<file path="src/rtl/winograd_tile_scheduler.sv">
// winograd_tile_scheduler: issues (tile,ch) windows to a fixed-latency Winograd PE,
// accumulates the per-channel 2x2 results and streams each finished tile out.
module winograd_tile_scheduler #(
   parameter int NUM_CH      = 4,
   parameter int CH_W        = 2,
   parameter int TILE_W      = 16,
   parameter int NOUT        = 4,
   parameter int OUT_W       = 29,
   parameter int ACC_W       = 32,
   parameter int PE_LATENCY  = 8,
   parameter int HOLD_CYCLES = 4
) (
   input  logic                    clk,
   input  logic                    reset,
   input  logic                    start,
   input  logic [TILE_W-1:0]       cfg_num_tiles,
   output logic                    busy,
   output logic                    done,
   input  logic                    src_valid,
   output logic                    src_rd,
   output logic [TILE_W-1:0]       src_tile_idx,
   output logic [CH_W-1:0]         src_ch_idx,
   input  logic [NOUT*OUT_W-1:0]   pe_out,
   output logic [NOUT*ACC_W-1:0]   out_data,
   output logic [TILE_W-1:0]       out_tile_idx,
   output logic                    out_valid,
   input  logic                    out_ready
);
   localparam int HW = HOLD_CYCLES > 1 ? $clog2(HOLD_CYCLES) : 1;

   typedef enum logic [1:0] {S_IDLE, S_ISSUE, S_DRAIN, S_OUTPUT} state_t;
   state_t r_state, w_next;

   logic [HW-1:0]          r_hold;
   logic                   r_in_win;
   logic [CH_W-1:0]        r_ch;
   logic [TILE_W-1:0]      r_tile, r_num, r_out_idx;
   logic [PE_LATENCY-1:0]  r_tv, r_tf, r_tl;
   logic [NOUT*ACC_W-1:0]  r_acc, r_out_data, w_sum;
   logic                   r_out_valid, r_done;
   logic                   w_start, w_last_hold, w_last_ch, w_cap_last, w_hs, w_more;
   logic [TILE_W:0]        w_tile_nx;

   assign w_start     = (r_state == S_IDLE) && start;
   assign w_last_hold = src_rd && (r_hold == HW'(HOLD_CYCLES - 1));
   assign w_last_ch   = r_ch == CH_W'(NUM_CH - 1);
   assign w_cap_last  = r_tv[0] && r_tl[0];
   assign w_hs        = r_out_valid && out_ready;
   assign w_tile_nx   = {1'b0, r_tile} + (TILE_W+1)'(1);
   assign w_more      = w_tile_nx < {1'b0, r_num};

   // Token bit 0 is the one whose PE result is on pe_out this cycle
   for (genvar i = 0; i < NOUT; i++) begin : g_lane
      logic [ACC_W-1:0] w_ext;
      assign w_ext = {{(ACC_W-OUT_W){pe_out[i*OUT_W+OUT_W-1]}}, pe_out[i*OUT_W +: OUT_W]};
      assign w_sum[i*ACC_W +: ACC_W] = r_tf[0] ? w_ext : r_acc[i*ACC_W +: ACC_W] + w_ext;
   end

   always_ff @(posedge clk) begin
      r_state <= reset ? S_IDLE : w_next;
   end

   always_comb begin
      w_next = r_state;
      case (r_state)
         S_IDLE:  w_next = (start && cfg_num_tiles != '0) ? S_ISSUE : S_IDLE;
         S_ISSUE: w_next = (w_last_hold && w_last_ch) ? S_DRAIN : S_ISSUE;
         S_DRAIN: w_next = w_cap_last ? S_OUTPUT : S_DRAIN;
         default: w_next = w_hs ? (w_more ? S_ISSUE : S_IDLE) : S_OUTPUT;
      endcase
   end

   always_comb begin
      busy   = r_state != S_IDLE;
      src_rd = (r_state == S_ISSUE) && (r_in_win || src_valid);
   end

   always_ff @(posedge clk) begin
      if (reset) begin
         r_hold      <= '0;
         r_in_win    <= 1'b0;
         r_ch        <= '0;
         r_tile      <= '0;
         r_num       <= '0;
         r_tv        <= '0;
         r_tf        <= '0;
         r_tl        <= '0;
         r_acc       <= '0;
         r_out_data  <= '0;
         r_out_idx   <= '0;
         r_out_valid <= 1'b0;
         r_done      <= 1'b0;
      end else begin
         r_hold      <= w_last_hold ? '0 : src_rd ? r_hold + 1'b1 : r_hold;
         r_in_win    <= src_rd && !w_last_hold;
         r_ch        <= w_last_hold ? (w_last_ch ? '0 : r_ch + 1'b1) : r_ch;
         r_tile      <= w_start ? '0 : (w_hs && w_more) ? w_tile_nx[TILE_W-1:0] : r_tile;
         r_num       <= w_start ? cfg_num_tiles : r_num;
         r_tv        <= PE_LATENCY'({w_last_hold, r_tv} >> 1);
         r_tf        <= PE_LATENCY'({r_ch == '0, r_tf} >> 1);
         r_tl        <= PE_LATENCY'({w_last_ch, r_tl} >> 1);
         r_acc       <= r_tv[0] ? w_sum : r_acc;
         r_out_data  <= w_cap_last ? w_sum : r_out_data;
         r_out_idx   <= w_cap_last ? r_tile : r_out_idx;
         r_out_valid <= w_cap_last ? 1'b1 : w_hs ? 1'b0 : r_out_valid;
         r_done      <= (w_start && cfg_num_tiles == '0) || (w_hs && !w_more);
      end
   end

   assign src_tile_idx = r_tile;
   assign src_ch_idx   = r_ch;
   assign out_data     = r_out_data;
   assign out_tile_idx = r_out_idx;
   assign out_valid    = r_out_valid;
   assign done         = r_done;
endmodule

</file>
<file path="config.mk">
export PLATFORM = asap7
export DESIGN_NAME = winograd_tile_scheduler
export DESIGN_NICKNAME = d
export VERILOG_FILES = /design/src/rtl/winograd_tile_scheduler.sv
export SDC_FILE = /design/constraint.sdc
export NUM_CORES = 1
export LEC_CHECK = 0
export BUFFER_PORTS_ARGS = -buffer_cell BUFx2_ASAP7_75t_R
export CAP_MARGIN = 5
export CORE_MARGIN = 1
export CORE_UTILIZATION = 61
export CORNER = WC
export DETAILED_ROUTE_END_ITERATION = 10
export PLACE_DENSITY = 0.85
export SETUP_SLACK_MARGIN = 30.0
export SLEW_MARGIN = 20
export SYNTH_ARGS = -nofsm -noshare
export SYNTH_HDL_FRONTEND = slang
export SYNTH_SLANG_ARGS = --single-unit
</file>
<file path="constraint.sdc">
# times in ps, capacitances in fF
create_clock -name clk -period 870 [get_ports clk]
set_input_delay 130.5 -clock clk [delete_from_list [all_inputs] [get_ports clk]]
set_output_delay 130.5 -clock clk [all_outputs]
set_load 1 [all_outputs]
</file>
<file path="asap7_excerpts/config.mk">
# Some lines of asap7/config.mk
# A value set with ?= is a default, which the design's own settings replace.
export DONT_USE_CELLS          = *x1p*_ASAP7* *xp*_ASAP7*
export DONT_USE_CELLS          += SDF* ICG*
export MIN_ROUTING_LAYER       ?= M2
export MIN_CLK_ROUTING_LAYER   ?= M4
export MAX_ROUTING_LAYER       ?= M7
</file>
<file path="asap7_excerpts/tech.lef">
# Some lines of asap7/lef/asap7_tech_1x_201209.lef
LAYER M2
  TYPE ROUTING ;
  DIRECTION HORIZONTAL ;
  WIDTH 0.018 ;
  PITCH 0.045 0.036 ;
END M2
LAYER M3
  TYPE ROUTING ;
  DIRECTION VERTICAL ;
  PITCH 0.036 ;
  WIDTH 0.018 ;
END M3
LAYER M4
  TYPE ROUTING ;
  DIRECTION HORIZONTAL ;
  PITCH 0.048 ;
  WIDTH 0.024 ;
END M4
LAYER M5
  TYPE ROUTING ;
  DIRECTION VERTICAL ;
  PITCH 0.048 ;
  WIDTH 0.024 ;
END M5
LAYER M6
  TYPE ROUTING ;
  DIRECTION HORIZONTAL ;
  PITCH 0.064 ;
  WIDTH 0.032 ;
END M6
LAYER M7
  TYPE ROUTING ;
  DIRECTION VERTICAL ;
  PITCH 0.064 ;
  WIDTH 0.032 ;
  TYPE ROUTING ;
  DIRECTION VERTICAL ;
END M7
# Some lines of asap7/lef/asap7sc7p5t_28_R_1x_220121a.lef
SITE asap7sc7p5t
  CLASS CORE ;
  SIZE 0.054 BY 0.270 ;
END asap7sc7p5t
</file>
<file path="asap7_excerpts/setRC.tcl">
# Some lines of asap7/setRC.tcl
# kohm/um and fF/um, for estimates until the routed wires are extracted.
set_layer_rc -layer M2 -resistance 4.62311E-02 -capacitance 1.84542E-01
set_layer_rc -layer M3 -resistance 3.63251E-02 -capacitance 1.53955E-01
set_layer_rc -layer M4 -resistance 2.03083E-02 -capacitance 1.89434E-01
set_layer_rc -layer M5 -resistance 1.93005E-02 -capacitance 1.71593E-01
set_layer_rc -layer M6 -resistance 1.18619E-02 -capacitance 1.76146E-01
set_layer_rc -layer M7 -resistance 1.25311E-02 -capacitance 1.47030E-01
set_wire_rc -signal -resistance 3.23151E-02 -capacitance 1.73323E-01
set_wire_rc -clock -resistance 5.13971E-02 -capacitance 1.44549E-01
</file>
<file path="asap7_excerpts/cells.lib">
/* An excerpt, not the whole library; the values are those that the flow read. Cells: for some kinds
   of gate, the type with the most instances after synthesis of run 1. It also covers part of the
   worst setup path after layout of run 1. Delay tables are given for some arcs of that path, cut to
   the rows and columns near its slews and loads. Where several tables fit an arc's edges, the
   slowest sets its delay; tables that set no delay on this path are left out. Units and nominal
   conditions, the same in each file, are given once. Other cells, attributes and tables are
   omitted. */
/* asap7/lib/NLDM/asap7sc7p5t_AO_RVT_SS_nldm_211120.lib.gz */
library (asap7sc7p5t_AO_RVT_SS_nldm_211120) {
  delay_model : table_lookup;
  capacitive_load_unit (1,ff);
  leakage_power_unit : "1pW";
  time_unit : "1ps";
  voltage_unit : "1V";
  nom_temperature : 100;
  nom_voltage : 0.63;
  operating_conditions (PVT_0P63V_100C) {
    process : 1;
    temperature : 100;
    voltage : 0.63;
  }
  lu_table_template (delay_template_7x7_x1) {
    variable_1 : input_net_transition;
    variable_2 : total_output_net_capacitance;
  }
  cell (AO21x2_ASAP7_75t_R) {
    area : 0.10206;
    pin (Y) {
      direction : output;
      function : "(A1 * A2) + (B)";
      timing () {
        related_pin : "A1";
        timing_sense : positive_unate;
        timing_type : combinational;
        cell_fall (delay_template_7x7_x1) {
          index_1 ("10, 20, 40");
          index_2 ("2.88, 5.76");
          values ( \
            "43.5485, 52.314", \
            "46.3296, 55.0408", \
            "52.8475, 61.3008" \
          );
        }
      }
    }
    pin (A1) {
      direction : input;
      capacitance : 0.514953;
      rise_capacitance : 0.514953;
      fall_capacitance : 0.508024;
    }
    pin (A2) {
      direction : input;
      capacitance : 0.529686;
      rise_capacitance : 0.529686;
      fall_capacitance : 0.529582;
    }
    pin (B) {
      direction : input;
      capacitance : 0.530288;
      rise_capacitance : 0.526534;
      fall_capacitance : 0.530288;
    }
  }
}
/* asap7/lib/NLDM/asap7sc7p5t_INVBUF_RVT_SS_nldm_220122.lib.gz */
library (asap7sc7p5t_INVBUF_RVT_SS_nldm_211120) {
  lu_table_template (delay_template_7x7_x1) {
    variable_1 : input_net_transition;
    variable_2 : total_output_net_capacitance;
  }
  cell (BUFx2_ASAP7_75t_R) {
    area : 0.0729;
    leakage_power () {
      value : 1885.9;
    }
    pin (Y) {
      direction : output;
      function : "A";
      timing () {
        related_pin : "A";
        timing_sense : positive_unate;
        timing_type : combinational;
        cell_fall (delay_template_7x7_x1) {
          index_1 ("10, 20, 40");
          index_2 ("2.88, 5.76, 11.52");
          values ( \
            "33.9744, 41.8852, 56.3616", \
            "37.607, 45.5072, 60.0092", \
            "44.6455, 52.5143, 66.8659" \
          );
        }
      }
    }
    pin (A) {
      direction : input;
      capacitance : 0.5065;
      rise_capacitance : 0.5065;
      fall_capacitance : 0.506375;
    }
  }
  cell (INVx1_ASAP7_75t_R) {
    area : 0.04374;
    leakage_power () {
      value : 707.158;
    }
    pin (Y) {
      direction : output;
      function : "!A";
    }
    pin (A) {
      direction : input;
      capacitance : 0.578766;
      rise_capacitance : 0.578766;
      fall_capacitance : 0.578112;
    }
  }
}
/* asap7/lib/NLDM/asap7sc7p5t_SEQ_RVT_SS_nldm_220123.lib */
library (asap7sc7p5t_SEQ_RVT_SS_nldm_220123) {
  cell (DFFHQNx1_ASAP7_75t_R) {
    area : 0.2916;
    leakage_power () {
      value : 3148.24;
    }
    pin (QN) {
      direction : output;
      function : "IQN";
    }
    pin (CLK) {
      direction : input;
      capacitance : 0.446638;
      rise_capacitance : 0.446567;
      fall_capacitance : 0.446638;
    }
    pin (D) {
      direction : input;
      capacitance : 0.524726;
      rise_capacitance : 0.524726;
      fall_capacitance : 0.518657;
    }
    ff (IQN,IQNN) {
      clocked_on : "CLK";
      next_state : "!D";
    }
  }
}
/* asap7/lib/NLDM/asap7sc7p5t_SIMPLE_RVT_SS_nldm_211120.lib.gz */
library (asap7sc7p5t_SIMPLE_RVT_SS_nldm_211120) {
  lu_table_template (delay_template_7x7_x1) {
    variable_1 : input_net_transition;
    variable_2 : total_output_net_capacitance;
  }
  cell (AND3x1_ASAP7_75t_R) {
    area : 0.08748;
    pin (Y) {
      direction : output;
      function : "(A * B * C)";
      timing () {
        related_pin : "B";
        timing_sense : positive_unate;
        timing_type : combinational;
        cell_rise (delay_template_7x7_x1) {
          index_1 ("10, 20, 40, 80");
          index_2 ("0.72, 1.44, 2.88");
          values ( \
            "34.9345, 40.8306, 51.0762", \
            "37.3614, 43.2361, 53.491", \
            "42.0792, 47.922, 58.1606", \
            "49.7232, 55.8127, 66.2877" \
          );
        }
      }
    }
    pin (A) {
      direction : input;
      capacitance : 0.548668;
      rise_capacitance : 0.547046;
      fall_capacitance : 0.548668;
    }
    pin (B) {
      direction : input;
      capacitance : 0.511133;
      rise_capacitance : 0.511133;
      fall_capacitance : 0.501984;
    }
    pin (C) {
      direction : input;
      capacitance : 0.510343;
      rise_capacitance : 0.510343;
      fall_capacitance : 0.499426;
    }
  }
  cell (NAND2x1_ASAP7_75t_R) {
    area : 0.08748;
    leakage_power () {
      value : 1019.9;
    }
    pin (Y) {
      direction : output;
      function : "(!A) + (!B)";
    }
    pin (A) {
      direction : input;
      capacitance : 0.924899;
      rise_capacitance : 0.924899;
      fall_capacitance : 0.89242;
    }
    pin (B) {
      direction : input;
      capacitance : 0.924444;
      rise_capacitance : 0.924352;
      fall_capacitance : 0.924444;
    }
  }
  cell (NAND2x2_ASAP7_75t_R) {
    area : 0.1458;
    pin (Y) {
      direction : output;
      function : "(!A) + (!B)";
      timing () {
        related_pin : "A";
        timing_sense : negative_unate;
        timing_type : combinational;
        cell_rise (delay_template_7x7_x1) {
          index_1 ("20, 40");
          index_2 ("5.76, 11.52, 23.04");
          values ( \
            "34.3372, 53.0471, 89.985", \
            "42.0363, 60.6491, 97.5008" \
          );
        }
      }
    }
    pin (A) {
      direction : input;
      capacitance : 1.79122;
      rise_capacitance : 1.79122;
      fall_capacitance : 1.73033;
    }
    pin (B) {
      direction : input;
      capacitance : 1.91095;
      rise_capacitance : 1.91095;
      fall_capacitance : 1.90864;
    }
  }
  cell (OR2x2_ASAP7_75t_R) {
    area : 0.08748;
    pin (Y) {
      direction : output;
      function : "(A) + (B)";
      timing () {
        related_pin : "B";
        timing_sense : positive_unate;
        timing_type : combinational;
        cell_rise (delay_template_7x7_x1) {
          index_1 ("40, 80, 160");
          index_2 ("1.44, 2.88");
          values ( \
            "37.8395, 43.1584", \
            "48.3695, 53.9155", \
            "63.1556, 69.0003" \
          );
        }
      }
    }
    pin (A) {
      direction : input;
      capacitance : 0.473034;
      rise_capacitance : 0.464643;
      fall_capacitance : 0.473034;
    }
    pin (B) {
      direction : input;
      capacitance : 0.486821;
      rise_capacitance : 0.486821;
      fall_capacitance : 0.485815;
    }
  }
  cell (XNOR2x2_ASAP7_75t_R) {
    area : 0.16038;
    pin (Y) {
      direction : output;
      function : "(A * B) + (!A * !B)";
      timing () {
        related_pin : "B";
        timing_sense : negative_unate;
        timing_type : combinational;
        when : "!A";
        cell_rise (delay_template_7x7_x1) {
          index_1 ("20, 40");
          index_2 ("1.44, 2.88");
          values ( \
            "46.7809, 52.0103", \
            "52.4053, 57.6436" \
          );
        }
      }
    }
    pin (A) {
      direction : input;
      capacitance : 0.902191;
      rise_capacitance : 0.901377;
      fall_capacitance : 0.902191;
    }
    pin (B) {
      direction : input;
      capacitance : 0.858791;
      rise_capacitance : 0.858791;
      fall_capacitance : 0.773648;
    }
  }
}
</file>
==> After elaboration in Yosys (flattened, before gate mapping) <==
Cells that the tools add are included.
{ "totals": {"reg_bits": 337, "out_inout_bits": 166} }
{ "classes": {"addsub": 7, "n_lt_le_gt_ge": 1, "n_eq_ne": 4, "n_mux": 13, "reduce_logical": 23} }
{ "op_table": {"columns": ["operator", "n"], "rows": [
  ["adder 32 bit", 4],
  ["two-way mux 32 bit", 4],
  ["adder 16 x 1 -> 17 bit (second input constant)", 1],
  ["less-than comparator 17 x 16 -> 1 bit", 1],
  ["logical NOT 16 bit", 1],
  ["nonzero test 16 bit", 1],
  ["logical AND 1 bit", 11],
  ["== test 2 bit (second input constant)", 3],
  ["two-way mux 2 bit", 3],
  ["case mux 2 bit (3 select lines)", 1],
  ["two-way mux 1 bit", 5],
  ["adder 2 x 1 -> 2 bit (second input constant)", 2],
  ["logical NOT 2 bit", 2],
  ["nonzero test 2 bit", 2],
  ["OR reduction 2 bit", 2],
  ["== test 2 x 1 -> 1 bit (second input constant)", 1],
  ["logical NOT 1 bit", 2],
  ["logical OR 1 bit", 2]
]} }

==> Longest topological paths before layout <==
Gate-level depths: netlist of run 1.
{ "logic_depth": {"depth_word": 6, "ltp_mapped": 15, "ltp_nobuf": 13} }

==> Worst setup path before layout of run 1 <==
No wires, ideal clock.
{ "synth_timing": {"path_kind": "register to register", "from": "register r_tile[2] (netlist: src_tile_idx[2])", "to": "register r_tile[7] (netlist: src_tile_idx[7])", "t_arrival_ps": 693.1, "t_required_ps": 862.1, "setup_slack_ps": 169.0, "path_stages_with_launch": 15, "path_buffers": 4, "synth_period_minus_slack_ps": 701.0, "path_cell_list": "DFFHQNx1 > OR4x1 > BUFx6f > OR3x1 > BUFx6f > OR5x1 > XNOR2x1 > AND2x2 > OR3x1 > AO21x2 > NAND2x2 > BUFx6f > OAI21x1 > OA211x2 > BUFx6f"} }
{ "synth_between": {"elab_chain_len": 3} }
{ "synth_lines": {"columns": ["element", "line_no", "rtl"], "rows": [
  ["start: declaration", "37", "logic [TILE_W-1:0] r_tile, r_num, r_out_idx;"],
  ["start signal: assignment", "97", "r_tile <= w_start ? '0 : (w_hs && w_more) ? w_tile_nx[TILE_W-1:0] : r_tile;"],
  ["adder 16 x 1 -> 17 bit *", "49", "assign w_tile_nx = {1'b0, r_tile} + (TILE_W+1)'(1);"],
  ["less-than comparator 17 x 16 -> 1 bit", "50", "assign w_more = w_tile_nx < {1'b0, r_num};"],
  ["logical AND 1 bit", "97", null]
]} }
Mark *: on every way between the ends. The rest lies on a longest branch, timed or not.
A chain may end at the register's enable or synchronous reset.

==> Final worst setup path of run 1 <==
{ "layout_timing": {"from": "register r_tile[2] (netlist: src_tile_idx[2])", "to": "register r_tile[14] (netlist: src_tile_idx[14])"} }
The elaborated chain is that of the path after synthesis.

==> Cells and area after synthesis of run 1, for the excerpt's cell types <==
{ "synth_cells_by_type": {"columns": ["cell", "n", "area_um2"], "rows": [
  ["INVx1", 379, 16.577],
  ["BUFx2", 378, 27.556],
  ["DFFHQNx1", 337, 98.269],
  ["NAND2x1", 333, 29.131],
  ["XNOR2x2", 258, 41.378],
  ["AND3x1", 123, 10.760],
  ["OR2x2", 51, 4.461],
  ["NAND2x2", 1, 0.146],
  ["AO21x2", 1, 0.102],
  ["types not in the excerpt (37)", 1561, 173.633],
  ["total", 3422, 402.014]
]} }

==> Cell delays on the worst setup path of the routed design of run 1 <==
Loads are pin plus wire capacitance. Wire resistance can move a delay away from a plain table lookup.
{ "layout_launch": {"path_kind": "register to register", "launch_clock_arrival_ps": 133.8} }
{ "layout_arcs": {"columns": ["cell", "pins", "edges", "input_wire_delay_ps", "input_slew_ps", "fanout", "load_fF", "cell_delay_ps", "out_arrival_ps"], "rows": [
  ["DFFHQNx1", "CLK to QN", "rise to fall", 0.0, 22.5, 7, 4.98, 110.3, 244.1],
  ["OR4x1", "C to Y", "fall to fall", 0.1, 77.7, 2, 1.23, 72.7, 316.9],
  ["BUFx2", "A to Y", "fall to fall", 0.1, 28.8, 7, 6.39, 49.8, 366.8],
  ["OR3x1", "B to Y", "fall to fall", 0.4, 40.3, 6, 4.39, 72.5, 439.6],
  ["OR2x2", "B to Y", "fall to fall", 0.3, 58.0, 3, 2.56, 53.5, 493.5],
  ["XNOR2x2", "B to Y", "fall to rise", 0.1, 24.3, 2, 2.49, 51.7, 545.3],
  ["OAI22x1", "A2 to Y", "rise to fall", 0.2, 27.4, 2, 1.33, 22.3, 567.7],
  ["OR4x1", "A to Y", "fall to fall", 0.1, 35.3, 1, 0.87, 57.4, 625.1],
  ["AO21x2", "A1 to Y", "fall to fall", 0.1, 23.6, 3, 3.90, 50.3, 675.6],
  ["NAND2x2", "A to Y", "fall to rise", 0.6, 31.0, 21, 16.58, 70.9, 747.0],
  ["OR2x2", "B to Y", "rise to rise", 3.6, 136.7, 2, 1.53, 59.2, 809.8],
  ["AND3x1", "B to Y", "rise to rise", 0.1, 22.2, 1, 0.60, 36.9, 846.8]
]} }
{ "layout_capture": {"t_arrival_ps": 846.8, "t_required_ps": 983.0, "setup_slack_ps": 136.2} }

==> results.cfg, run 1 <==
[floorplanning]
ioPinCount = 303
start_util_pct = 61.9
die_area_um2 = 766
std_cell_rows = 94
dieHeight_um = 27.7
core-area_um2 = 650
die_w_um = 27.7

[sta]
layout_setup_ws_ps = 136
fin_crit_sh_pct = 84.3
finClkSkew_ps = 14.5
slew_headroom_pct = 24.7
rsz0062_at_grt = no
finalSetupViolations = 0
worstMarginPinSlew_ps = 241
max_freq_mhz = 1360
tns_ps = 0
drv_slew = 0
hold_violations = 0
period_minus_slack_ps = 734

[cells_and_area]
syn_to_final_growth_pct = 3.05
diodes = 0
layout_commonest_cell = INVx1
final_cells = 3637
fill_cells = 3392
multiInputGateArea_um2 = 258
final_cell_mix = INVx1 (376), DFFHQNx1 (335), NAND2x1 (333)
drive_above_1_share_pct = 44.8
fin_area_um2 = 414
final-seq-area_um2 = 98.3
nNetsFinal = 3526

[drt]
wl_per_cell_um = 2.26
drc = 0
drtIter0Drc = 680
drt-pass1-iter-count = 4
via_count = 29200
wl_m3_um = 3920
viasPerCell = 8.02
wl_m4_um = 835
wl_um = 8200
wl_m2_um = 3160
antenna_left = 0

[global_route]
busiest_layer = M2
grt_pass1_vias = 26100
grt_max_degree = 79
gr-total-overflow = 0
m2_usage_pct = 30.1
grt_use_m4_pct = 2.56
grt_pass1_wl_um = 12900
track_usage_pct = 12.4
globalRoutem3Util_pct = 25.1

[clock_tree]
h-tree-depth = 1
clk_pin_slew_ps = 23
clock_latency_ps = 135
postCtsHoldBufs = 0
cts_setup_buffers = 0
cts_tree = done
postCtsResizedCells = 0
clk_path_buf_depth = 3
clock_sinks = 337
cts_made_buffers = 22
cts-root-buf = BUFx8

[placement]
gp_congestion = 0.614
place_ws_ps = 146
dp.cells = 3597
io_buffers = 302
dpl_cell_area_um2 = 404
dp_hpwl_um = 6160

[power]
swShare_pct = 23.8
comb_power_share_pct = 10.8
p_leak_nw = 6130
switching_power_w = 0.000180
internal_power_w = 0.000570
power_frac_clock_pct = 40.6
ir_drop_uv = 1880
power_frac_seq_pct = 48.5
p_total_w = 0.000756
power_density_nw_per_um2 = 1820

[setup_path]
crit_path_end = src_tile_idx[14]
cp-end-kind = register
r2r_slack_ps = 136
crit_chain = OR4x1, BUFx2, OR3x1, OR2x2, XNOR2x2, OAI22x1, OR4x1, AO21x2, NAND2x2, OR2x2, AND3x1
crit_buf_inv = 1
crit_required_ps = 983
worstRegToRegCells = 11
slowest_delay_ps = 110
start_kind = register
cp_slowest_cell = DFFHQNx1
worstSetupPathType = reg2reg
cp_top_family = simple AND/OR/NAND/NOR gates
worstSetupPathDepth = 11
critPathLaunch = src_tile_idx[2]
crit_fanout = 21
rr_endpoint = src_tile_idx[14]
worstReg2RegStart = src_tile_idx[2]
arrival_ps = 847

[outcome]
outcome = complete, no violations

[yosys]
yosysUniqueCellTypes = 46
synth_fp_nets = 3563
netlist.area_leader.share_pct = 24.4
postSynthCellCount = 3422
synthesis.area_um2 = 402
seq_area_frac_synth_pct = 24.4
synth_ff_type = DFFHQNx1
ys_async_sr_fraction_pct = 0
synth_area_leaders = DFFHQNx1 (24%), XNOR2x2 (10%), OA211x2 (8.1%)
ys_ff_latch = 337
yosys.area.top_type = DFFHQNx1
synth_area_per_cell_um2 = 0.117
yosysWarnings = 1

[run]
maxCapViolations = 0

[worst_hold_path]
hold_class = in2reg
[final cells by class]
class	count	area share (%)
clock inverters	5	0.215
well taps	236	1.66
inverters	379	4.03
multi-input cells	2315	62.3
flip-flops and latches	337	23.7
repair buffers	330	5.92
clock buffers	35	2.17
[worst min-delay path, stage by stage]
cell	delay (ps)
BUFx2	20
NOR2x1	12
OA21x2	34
[per-stage QoR]
stage               hold WS, ps  util [%]
CTS                        37.6      63.8
detailed placement         72.3      62.2
global placement           72.1      62.2
floorplan                  71.7         -
finish                     43.9      63.8
global route               36.1      63.8
[state kept, by name, indices dropped and copies added (netlist names)]
| signal | count |
|---|---|
| r_state | 2 |
| r_tv | 8 |
| out_valid | 1 |
| out_tile_idx | 16 |
| src_ch_idx | 2 |
| r_acc | 128 |
| r_in_win | 1 |
| r_hold | 2 |
| src_tile_idx | 16 |
| out_data | 128 |
| r_num | 16 |
| r_tf | 8 |
| done | 1 |
| r_tl | 8 |
[cell families after synthesis]
logic type | Yosys count | synth area share, %
AO/OA/AOI/OAI | 895 | 26.3
AND/OR/NAND/NOR | 1067 | 24.3
XOR/XNOR | 273 | 10.9
adder cells (fa/ha/maj) | 80 | 2.68
buffers and inverters | 770 | 11.4
flip-flops | 337 | 24.4
[how the worst min path moves through the flow]
stage | from | end | slack, ps | cells after the start
3_3_place_gp | r_tl[3] | r_tl[2] | 72 | 1
4_1_cts | out_ready | out_valid | 38 | 3
6_report | out_ready | out_valid | 44 | 3
2_1_floorplan | r_tf[1] | r_tf[0] | 72 | 1
3_5_place_dp | r_tl[1] | r_tl[0] | 72 | 1
5_1_grt | out_ready | out_valid | 36 | 3
[metal layers]
metal | vias up | part of all wire, %
M4 | 224 | 10
M5 | 0 | 3.5
M1 | 11400 | -
M6 | 0 | 0
M3 | 1560 | 48
M7 | - | 0
M2 | 16000 | 39
[power groups by stage]
| stage | combinational [W] | sequential, W | clock [W] |
|---|---|---|---|
| 5_1_grt | 0.0000854 | 0.000366 | 0.000322 |
| 3_5_place_dp | 0.0000811 | 0.000379 | 0 |
| 6_report | 0.0000820 | 0.000367 | 0.000307 |
| 2_1_floorplan | 0.0000642 | 0.000378 | 0 |
| 4_1_cts | 0.0000815 | 0.000367 | 0.000310 |
| 3_3_place_gp | 0.0000807 | 0.000379 | 0 |
[Yosys cell counts (all sizes together) (17+ instances only)]
| cell type | instances |
|---|---|
| AND3 | 123 |
| NOR2 | 61 |
| OR2 | 51 |
| OR3 | 86 |
| XNOR2 | 260 |
| AOI21 | 54 |
| AO21 | 180 |
| AND2 | 259 |
| OA21 | 160 |
| OA31 | 25 |
| INV | 379 |
| NAND2 | 334 |
| AO221 | 29 |
| AOI211 | 33 |
| DFFHQN | 337 |
| AND4 | 52 |
| OR4 | 53 |
| MAJ | 76 |
| NOR3 | 17 |
| OAI21 | 54 |
| OA211 | 278 |
| BUF | 391 |
| AO22 | 19 |
| AO32 | 21 |
No activity file was read; power rests on OpenSTA's default activity.
==> run 2: changes to the inputs <==
--- a/config.mk
+++ b/config.mk
@@ -5,13 +5,14 @@
 export SDC_FILE = /design/constraint.sdc
 export NUM_CORES = 1
 export LEC_CHECK = 0
+export ABC_AREA = 1
 export BUFFER_PORTS_ARGS = -buffer_cell BUFx2_ASAP7_75t_R
 export CAP_MARGIN = 5
 export CORE_MARGIN = 1
-export CORE_UTILIZATION = 61
+export CORE_UTILIZATION = 55
 export CORNER = WC
 export DETAILED_ROUTE_END_ITERATION = 10
-export PLACE_DENSITY = 0.85
+export PLACE_DENSITY = 0.82
 export SETUP_SLACK_MARGIN = 30.0
 export SLEW_MARGIN = 20
 export SYNTH_ARGS = -nofsm -noshare
==> constraint.sdc (replaced) <==
# times in ps, capacitances in fF
create_clock -name clk -period 590 [get_ports clk]
set_input_delay 88.5 -clock clk [delete_from_list [all_inputs] [get_ports clk]]
set_output_delay 88.5 -clock clk [all_outputs]
set_load 1 [all_outputs]
==> run 2 against run 1 <==
Compared with the run above:
- sequential power is 47% higher
- highest routed layer unchanged
- power rose by 46%
- synthesized area is 7.3% lower
- largest power group unchanged
- critical path depth rose by 5
- design area decreased by 1.3%
- register-to-register slack worse by 130 ps
- hold slack lost 35 ps
==> results.cfg, run 2 <==
[cells_and_area]
syn_to_final_growth_pct = 9.73
multiInputGateArea_um2 = 234
layout_commonest_cell = INVx1
nNetsFinal = 3713
fill_cells = 3523
drive_above_1_share_pct = 35.1
diodes = 0
final-seq-area_um2 = 98.3
final_cell_mix = INVx1 (586), BUFx2 (399), AOI21x1 (381)
fin_area_um2 = 409

[yosys]
synth_fp_nets = 3440
seq_area_frac_synth_pct = 26.4
postSynthCellCount = 3299
yosys.area.top_type = DFFHQNx1
yosysWarnings = 1
ys_async_sr_fraction_pct = 0
synth_common_cells = INVx1 (596), AOI21x1 (381), DFFHQNx1 (337), NOR2x1 (317), OA21x2 (275)
synth_area_per_cell_um2 = 0.113
ys_ff_latch = 337
synthesis.area_um2 = 373
synth_ff_type = DFFHQNx1
yosysUniqueCellTypes = 37
netlist.area_leader.share_pct = 26.4
synth_area_leaders = DFFHQNx1 (26%), AOI21x1 (12%), OA21x2 (7.5%)
post-synth-top-count-cell = INVx1

[sta]
rsz0062_at_grt = yes
slew_headroom_pct = 20.2
finClkSkew_ps = 14.1
max_freq_mhz = 1710
drv_slew = 0
layout_setup_ws_ps = 6.85
finalSetupViolations = 0
hold_violations = 0
period_minus_slack_ps = 583
worstMarginPinSlew_ps = 255
fin_crit_sh_pct = 98.8
tns_ps = 0

[setup_path]
crit_fanout = 6
crit_required_ps = 692
r2r_slack_ps = 7
arrival_ps = 685
worstReg2RegStart = src_tile_idx[5]
rr_endpoint = src_tile_idx[15]
start_kind = register
worstRegToRegCells = 16
cp-end-kind = register
crit_path_end = src_tile_idx[15]
worstSetupPathType = reg2reg
critPathLaunch = src_tile_idx[5]

[power]
comb_power_share_pct = 13.5
power_frac_clock_pct = 37.7
switching_power_w = 0.000276
power_density_nw_per_um2 = 2710
swShare_pct = 24.9
power_frac_seq_pct = 48.8
internal_power_w = 0.000825
p_leak_nw = 5740
p_total_w = 0.00111
ir_drop_uv = 2760

[clock_tree]
cts-root-buf = BUFx8
clock_sinks = 337
clock_latency_ps = 132
cts_made_buffers = 21
h-tree-depth = 1
cts_tree = done
clk_path_buf_depth = 3
clk_pin_slew_ps = 25

[placement]
gp_congestion = 0.595
dpl_cell_area_um2 = 396
dp_hpwl_um = 6240
place_ws_ps = -3.74
io_buffers = 302

[floorplanning]
ioPinCount = 303
dieHeight_um = 28.0
core-area_um2 = 673
die_area_um2 = 786
start_util_pct = 55.4
die_w_um = 28.0
std_cell_rows = 96

[worst_hold_path]
hold_class = in2reg
hold_path.startpoint = pe_out[76]

[drt]
via_count = 27100
wl_per_cell_um = 2.07
wl_um = 7920
drt-pass1-iter-count = 4
antenna_left = 0
drc = 0
viasPerCell = 7.08
drtIter0Drc = 384

[global_route]
gr-total-overflow = 0
track_usage_pct = 11.8
grt_pass1_vias = 24500
grt_pass1_wl_um = 12300
grt_max_degree = 67

[outcome]
outcome = complete, no violations

[run]
maxCapViolations = 0
==> run 2: worst min path at each step <==
| stage | end | cells after the start |
|---|---|---|
| 6_report | r_acc[82] | 3 |
| 5_1_grt | r_acc[82] | 3 |
| 4_1_cts | r_acc[82] | 3 |
| 3_5_place_dp | r_tl[4] | 1 |
| 3_3_place_gp | r_tl[3] | 1 |
| 2_1_floorplan | r_tf[0] | 1 |
==> run 2: power groups by stage <==
stage / logic [W] / clock network [W] / registers [W]
final: 0.000149 / 0.000418 / 0.000540
after global routing: 0.000156 / 0.000438 / 0.000539
after CTS: 0.000148 / 0.000422 / 0.000540
after detailed placement: 0.000145 / 0 / 0.000558
after global placement: 0.000144 / 0 / 0.000558
after floorplan: 0.000116 / 0 / 0.000557
==> run 2: through the flow <==
stage,hold WS [ps],cells,utilization [%]
after floorplan,71.7,3299,-
after global placement,72.2,3745,58.8
after detailed placement,72.3,3747,58.8
after CTS,0.799,3803,60.4
after global routing,0.728,3827,60.7
final,8.56,3827,60.7
==> run 2: per-layer routing <==
metal	GRT usage, %	wire (µm)
M2	28.8	3110
M3	23.3	3700
M4	3.00	900
M5	2.09	217
M6	0	0
M7	0	0
==> run 2: area by class of cell <==
| cell class | instances | area share, % |
|---|---|---|
| clock inverters | 4 | 0.157 |
| flip-flops and latches | 337 | 24.0 |
| clock buffers | 33 | 1.97 |
| well taps | 241 | 1.72 |
| multi-input cells | 2175 | 57.3 |
| inverters | 600 | 6.49 |
| repair buffers | 437 | 8.32 |
==> run 2: cell families after synthesis <==
group,Yosys count,synth area share (%)
XOR/XNOR,222,9.55
AND/OR/NAND/NOR,823,20.3
AO/OA/AOI/OAI,1110,32.1
flip-flops,337,26.4
adder cells (fa/ha/maj),20,0.782
buffers and inverters,787,10.9
==> run 2: worst max-delay path: stages (launching register included) <==
cell and delay, ps:
DFFHQNx1 98, NOR2x2 43, NAND2x2 25, NOR2x2 38
BUFx3 38, NAND2x1 16, AOI21x1 30, AOI21x1 25
NAND3x1 29, NOR2x1 29, NAND2x2 26, BUFx6f 29
NOR2x2 14, NOR2x2 29, BUFx6f 41, NAND3x1 19
AOI21x1 21
==> run 2: repair_timing <==
action / CTS / global route
setup buffers: 3 / 23
cloned: 0 / 1
pin swaps: 4 / 36
setup endpoints to repair: 19 / 41
endpoints found under the hold margin: 17 / 0
gates resized for setup: 10 / 14
hold buffers: 16 / 0
==> run 3: changes to the inputs <==
--- a/config.mk
+++ b/config.mk
@@ -9,10 +9,10 @@
 export BUFFER_PORTS_ARGS = -buffer_cell BUFx2_ASAP7_75t_R
 export CAP_MARGIN = 5
 export CORE_MARGIN = 1
-export CORE_UTILIZATION = 55
+export CORE_UTILIZATION = 61
 export CORNER = WC
 export DETAILED_ROUTE_END_ITERATION = 10
-export PLACE_DENSITY = 0.82
+export PLACE_DENSITY = 0.86
 export SETUP_SLACK_MARGIN = 30.0
 export SLEW_MARGIN = 20
 export SYNTH_ARGS = -nofsm -noshare
==> constraint.sdc (replaced) <==
# times in ps, capacitances in fF
create_clock -name clk -period 640 [get_ports clk]
set_input_delay 96 -clock clk [delete_from_list [all_inputs] [get_ports clk]]
set_output_delay 96 -clock clk [all_outputs]
set_load 1 [all_outputs]
==> run 3 against run 2 <==
Compared with the run above:
- global-route usage is 1.1 points higher
- non-clock buffer count decreased by 54
- clock power shrank 8.4%
- flip-flop and latch count is the same
- critical path depth shrank 1
- worst setup slack better by 41 ps
- critical endpoint is now r_state[0]
- largest power group unchanged
==> results.cfg, run 3 (synthesis results as in run 2) <==
[drt]
drc = 0
drtIter0Drc = 460
wl_um = 7790
viasPerCell = 7.25
antenna_left = 0
drt-pass1-iter-count = 4
wl_per_cell_um = 2.10
via_count = 26900

[floorplanning]
die_area_um2 = 714
die_w_um = 26.7
ioPinCount = 303
dieHeight_um = 26.7
core-area_um2 = 606
start_util_pct = 61.5
std_cell_rows = 91

[global_route]
globalRoutem3Util_pct = 26.1
gr-total-overflow = 0
busiest_layer = M2
m2_usage_pct = 30.3
grt_max_degree = 65
track_usage_pct = 12.9
grt_pass1_wl_um = 12100
grt_use_m4_pct = 3.45
grt_pass1_vias = 24800

[placement]
io_buffers = 302
dp_hpwl_um = 6140
dpl_cell_area_um2 = 391
gp_congestion = 0.621

[cells_and_area]
fill_cells = 3091
diodes = 0
layout_commonest_cell = INVx1
fin_area_um2 = 402
final_cell_mix = INVx1 (591), AOI21x1 (381), BUFx2 (355)
drive_above_1_share_pct = 33.8
syn_to_final_growth_pct = 7.83
final-seq-area_um2 = 98.3
multiInputGateArea_um2 = 234
nNetsFinal = 3659

[run]
maxCapViolations = 0

[sta]
hold_violations = 0
finalSetupViolations = 0
slew_headroom_pct = 21.5
worstMarginPinSlew_ps = 251
rsz0062_at_grt = yes
tns_ps = 0
fin_crit_sh_pct = 92.6
finClkSkew_ps = 12.5
hold_slack_ps = 9.03
max_freq_mhz = 1690
period_minus_slack_ps = 593
drv_slew = 0

[clock_tree]
cts-root-buf = BUFx8
clock_latency_ps = 132
h-tree-depth = 1
cts_made_buffers = 21
clk_path_buf_depth = 3
cts_tree = done
clk_pin_slew_ps = 23
clock_sinks = 337

[setup_path]
worstRegToRegCells = 15
cp_slowest_cell = DFFHQNx1
r2r_slack_ps = 47
crit_chain = NOR2x2, NAND2x2, NOR2x2, NAND2x2, NOR2x2, OAI21x1, INVx1, OAI21x1, NOR2x1, NAND2x2, NOR2x2, NOR2x2, BUFx6f, OAI21x1, AOI21x1
start_kind = register
cp-end-kind = register
arrival_ps = 692
crit_required_ps = 739
slowest_delay_ps = 95
crit_top_cell = NOR2x2
worstSetupPathType = reg2reg
rr_endpoint = r_state[0]
worstReg2RegStart = src_tile_idx[0]
critPathLaunch = src_tile_idx[0]
crit_fanout = 8

[worst_hold_path]
hold_class = in2reg
hold_path_end = r_num[6]
min_delay_path_depth = 2
hold_path.startpoint = cfg_num_tiles[6]

[outcome]
outcome = complete, no violations

[power]
power_density_nw_per_um2 = 2530
p_total_w = 0.00102
p_leak_nw = 5610
ir_drop_uv = 1900
## run 3: changes by cell type in the layout (fill, tap and decap cells not counted), moves of 3 or more
cell,before,now
BUFx2,399,355
BUFx10,3,0
BUFx5,7,3
INVx2,10,5
INVx1,586,591
BUFx6f,20,16
## run 3: how the worst max path moves through the flow
stage,endpoint,cells past startpoint
2_1_floorplan,src_tile_idx[14],15
3_3_place_gp,r_state[0],14
3_5_place_dp,r_state[0],14
4_1_cts,r_state[0],15
5_1_grt,done,14
6_report,r_state[0],15
## run 3: repair_timing
item | CTS | global route
setup buffers | 6 | 9
gates resized for setup | 2 | 1
hold buffers | 4 | 7
gates cloned | 0 | 0
endpoints found under the hold margin | 4 | 7
endpoints found under the setup margin | 15 | 18
pin swaps | 3 | 8
## run 3: power by group
group,internal [W],total (W),switching (W),leakage [nW]
clock network,0.000205,0.000383,0.000177,176
registers,0.000495,0.000498,0.00000221,851
logic,0.0000566,0.000135,0.0000737,4580
## run 3: worst max-delay path, delay by kind of cell (launching register included)
kind / cells / cell delay, ps
buffers and inverters: 2 / 63
and+or+nand+nor: 9 / 300
AOI/OAI and AO/OA: 4 / 98
DFF: 1 / 95
## run 3: final cells by class
class,count,area share (%)
Multi-Input combinational cell,2175,58.2
Sequential cell,337,24.5
Timing Repair Buffer,383,7.32
Inverter,600,6.59
Clock buffer,31,1.97
Tap cell,182,1.32
Clock inverter,5,0.120
## run 3: layer usage
metal / wire length, µm / share of wire (%) / vias to the layer above
M6: 0 / 0 / 0
M3: 3690 / 47 / 1410
M2: 2920 / 38 / 14400
M7: 0 / 0 / -
M5: 283 / 3.6 / 2
M4: 891 / 11 / 213
M1: - / - / 10800
## run 3: stage by stage
step / setup slack, ps / utilization, % / cells
after detailed placement: 13.0 / 64.6 / 3651
final: 47.4 / 66.3 / 3713
after global routing: 23.2 / 66.3 / 3713
after CTS: 35.6 / 66.1 / 3697
after floorplan: 30.1 / - / 3299
after global placement: 20.7 / 64.6 / 3651
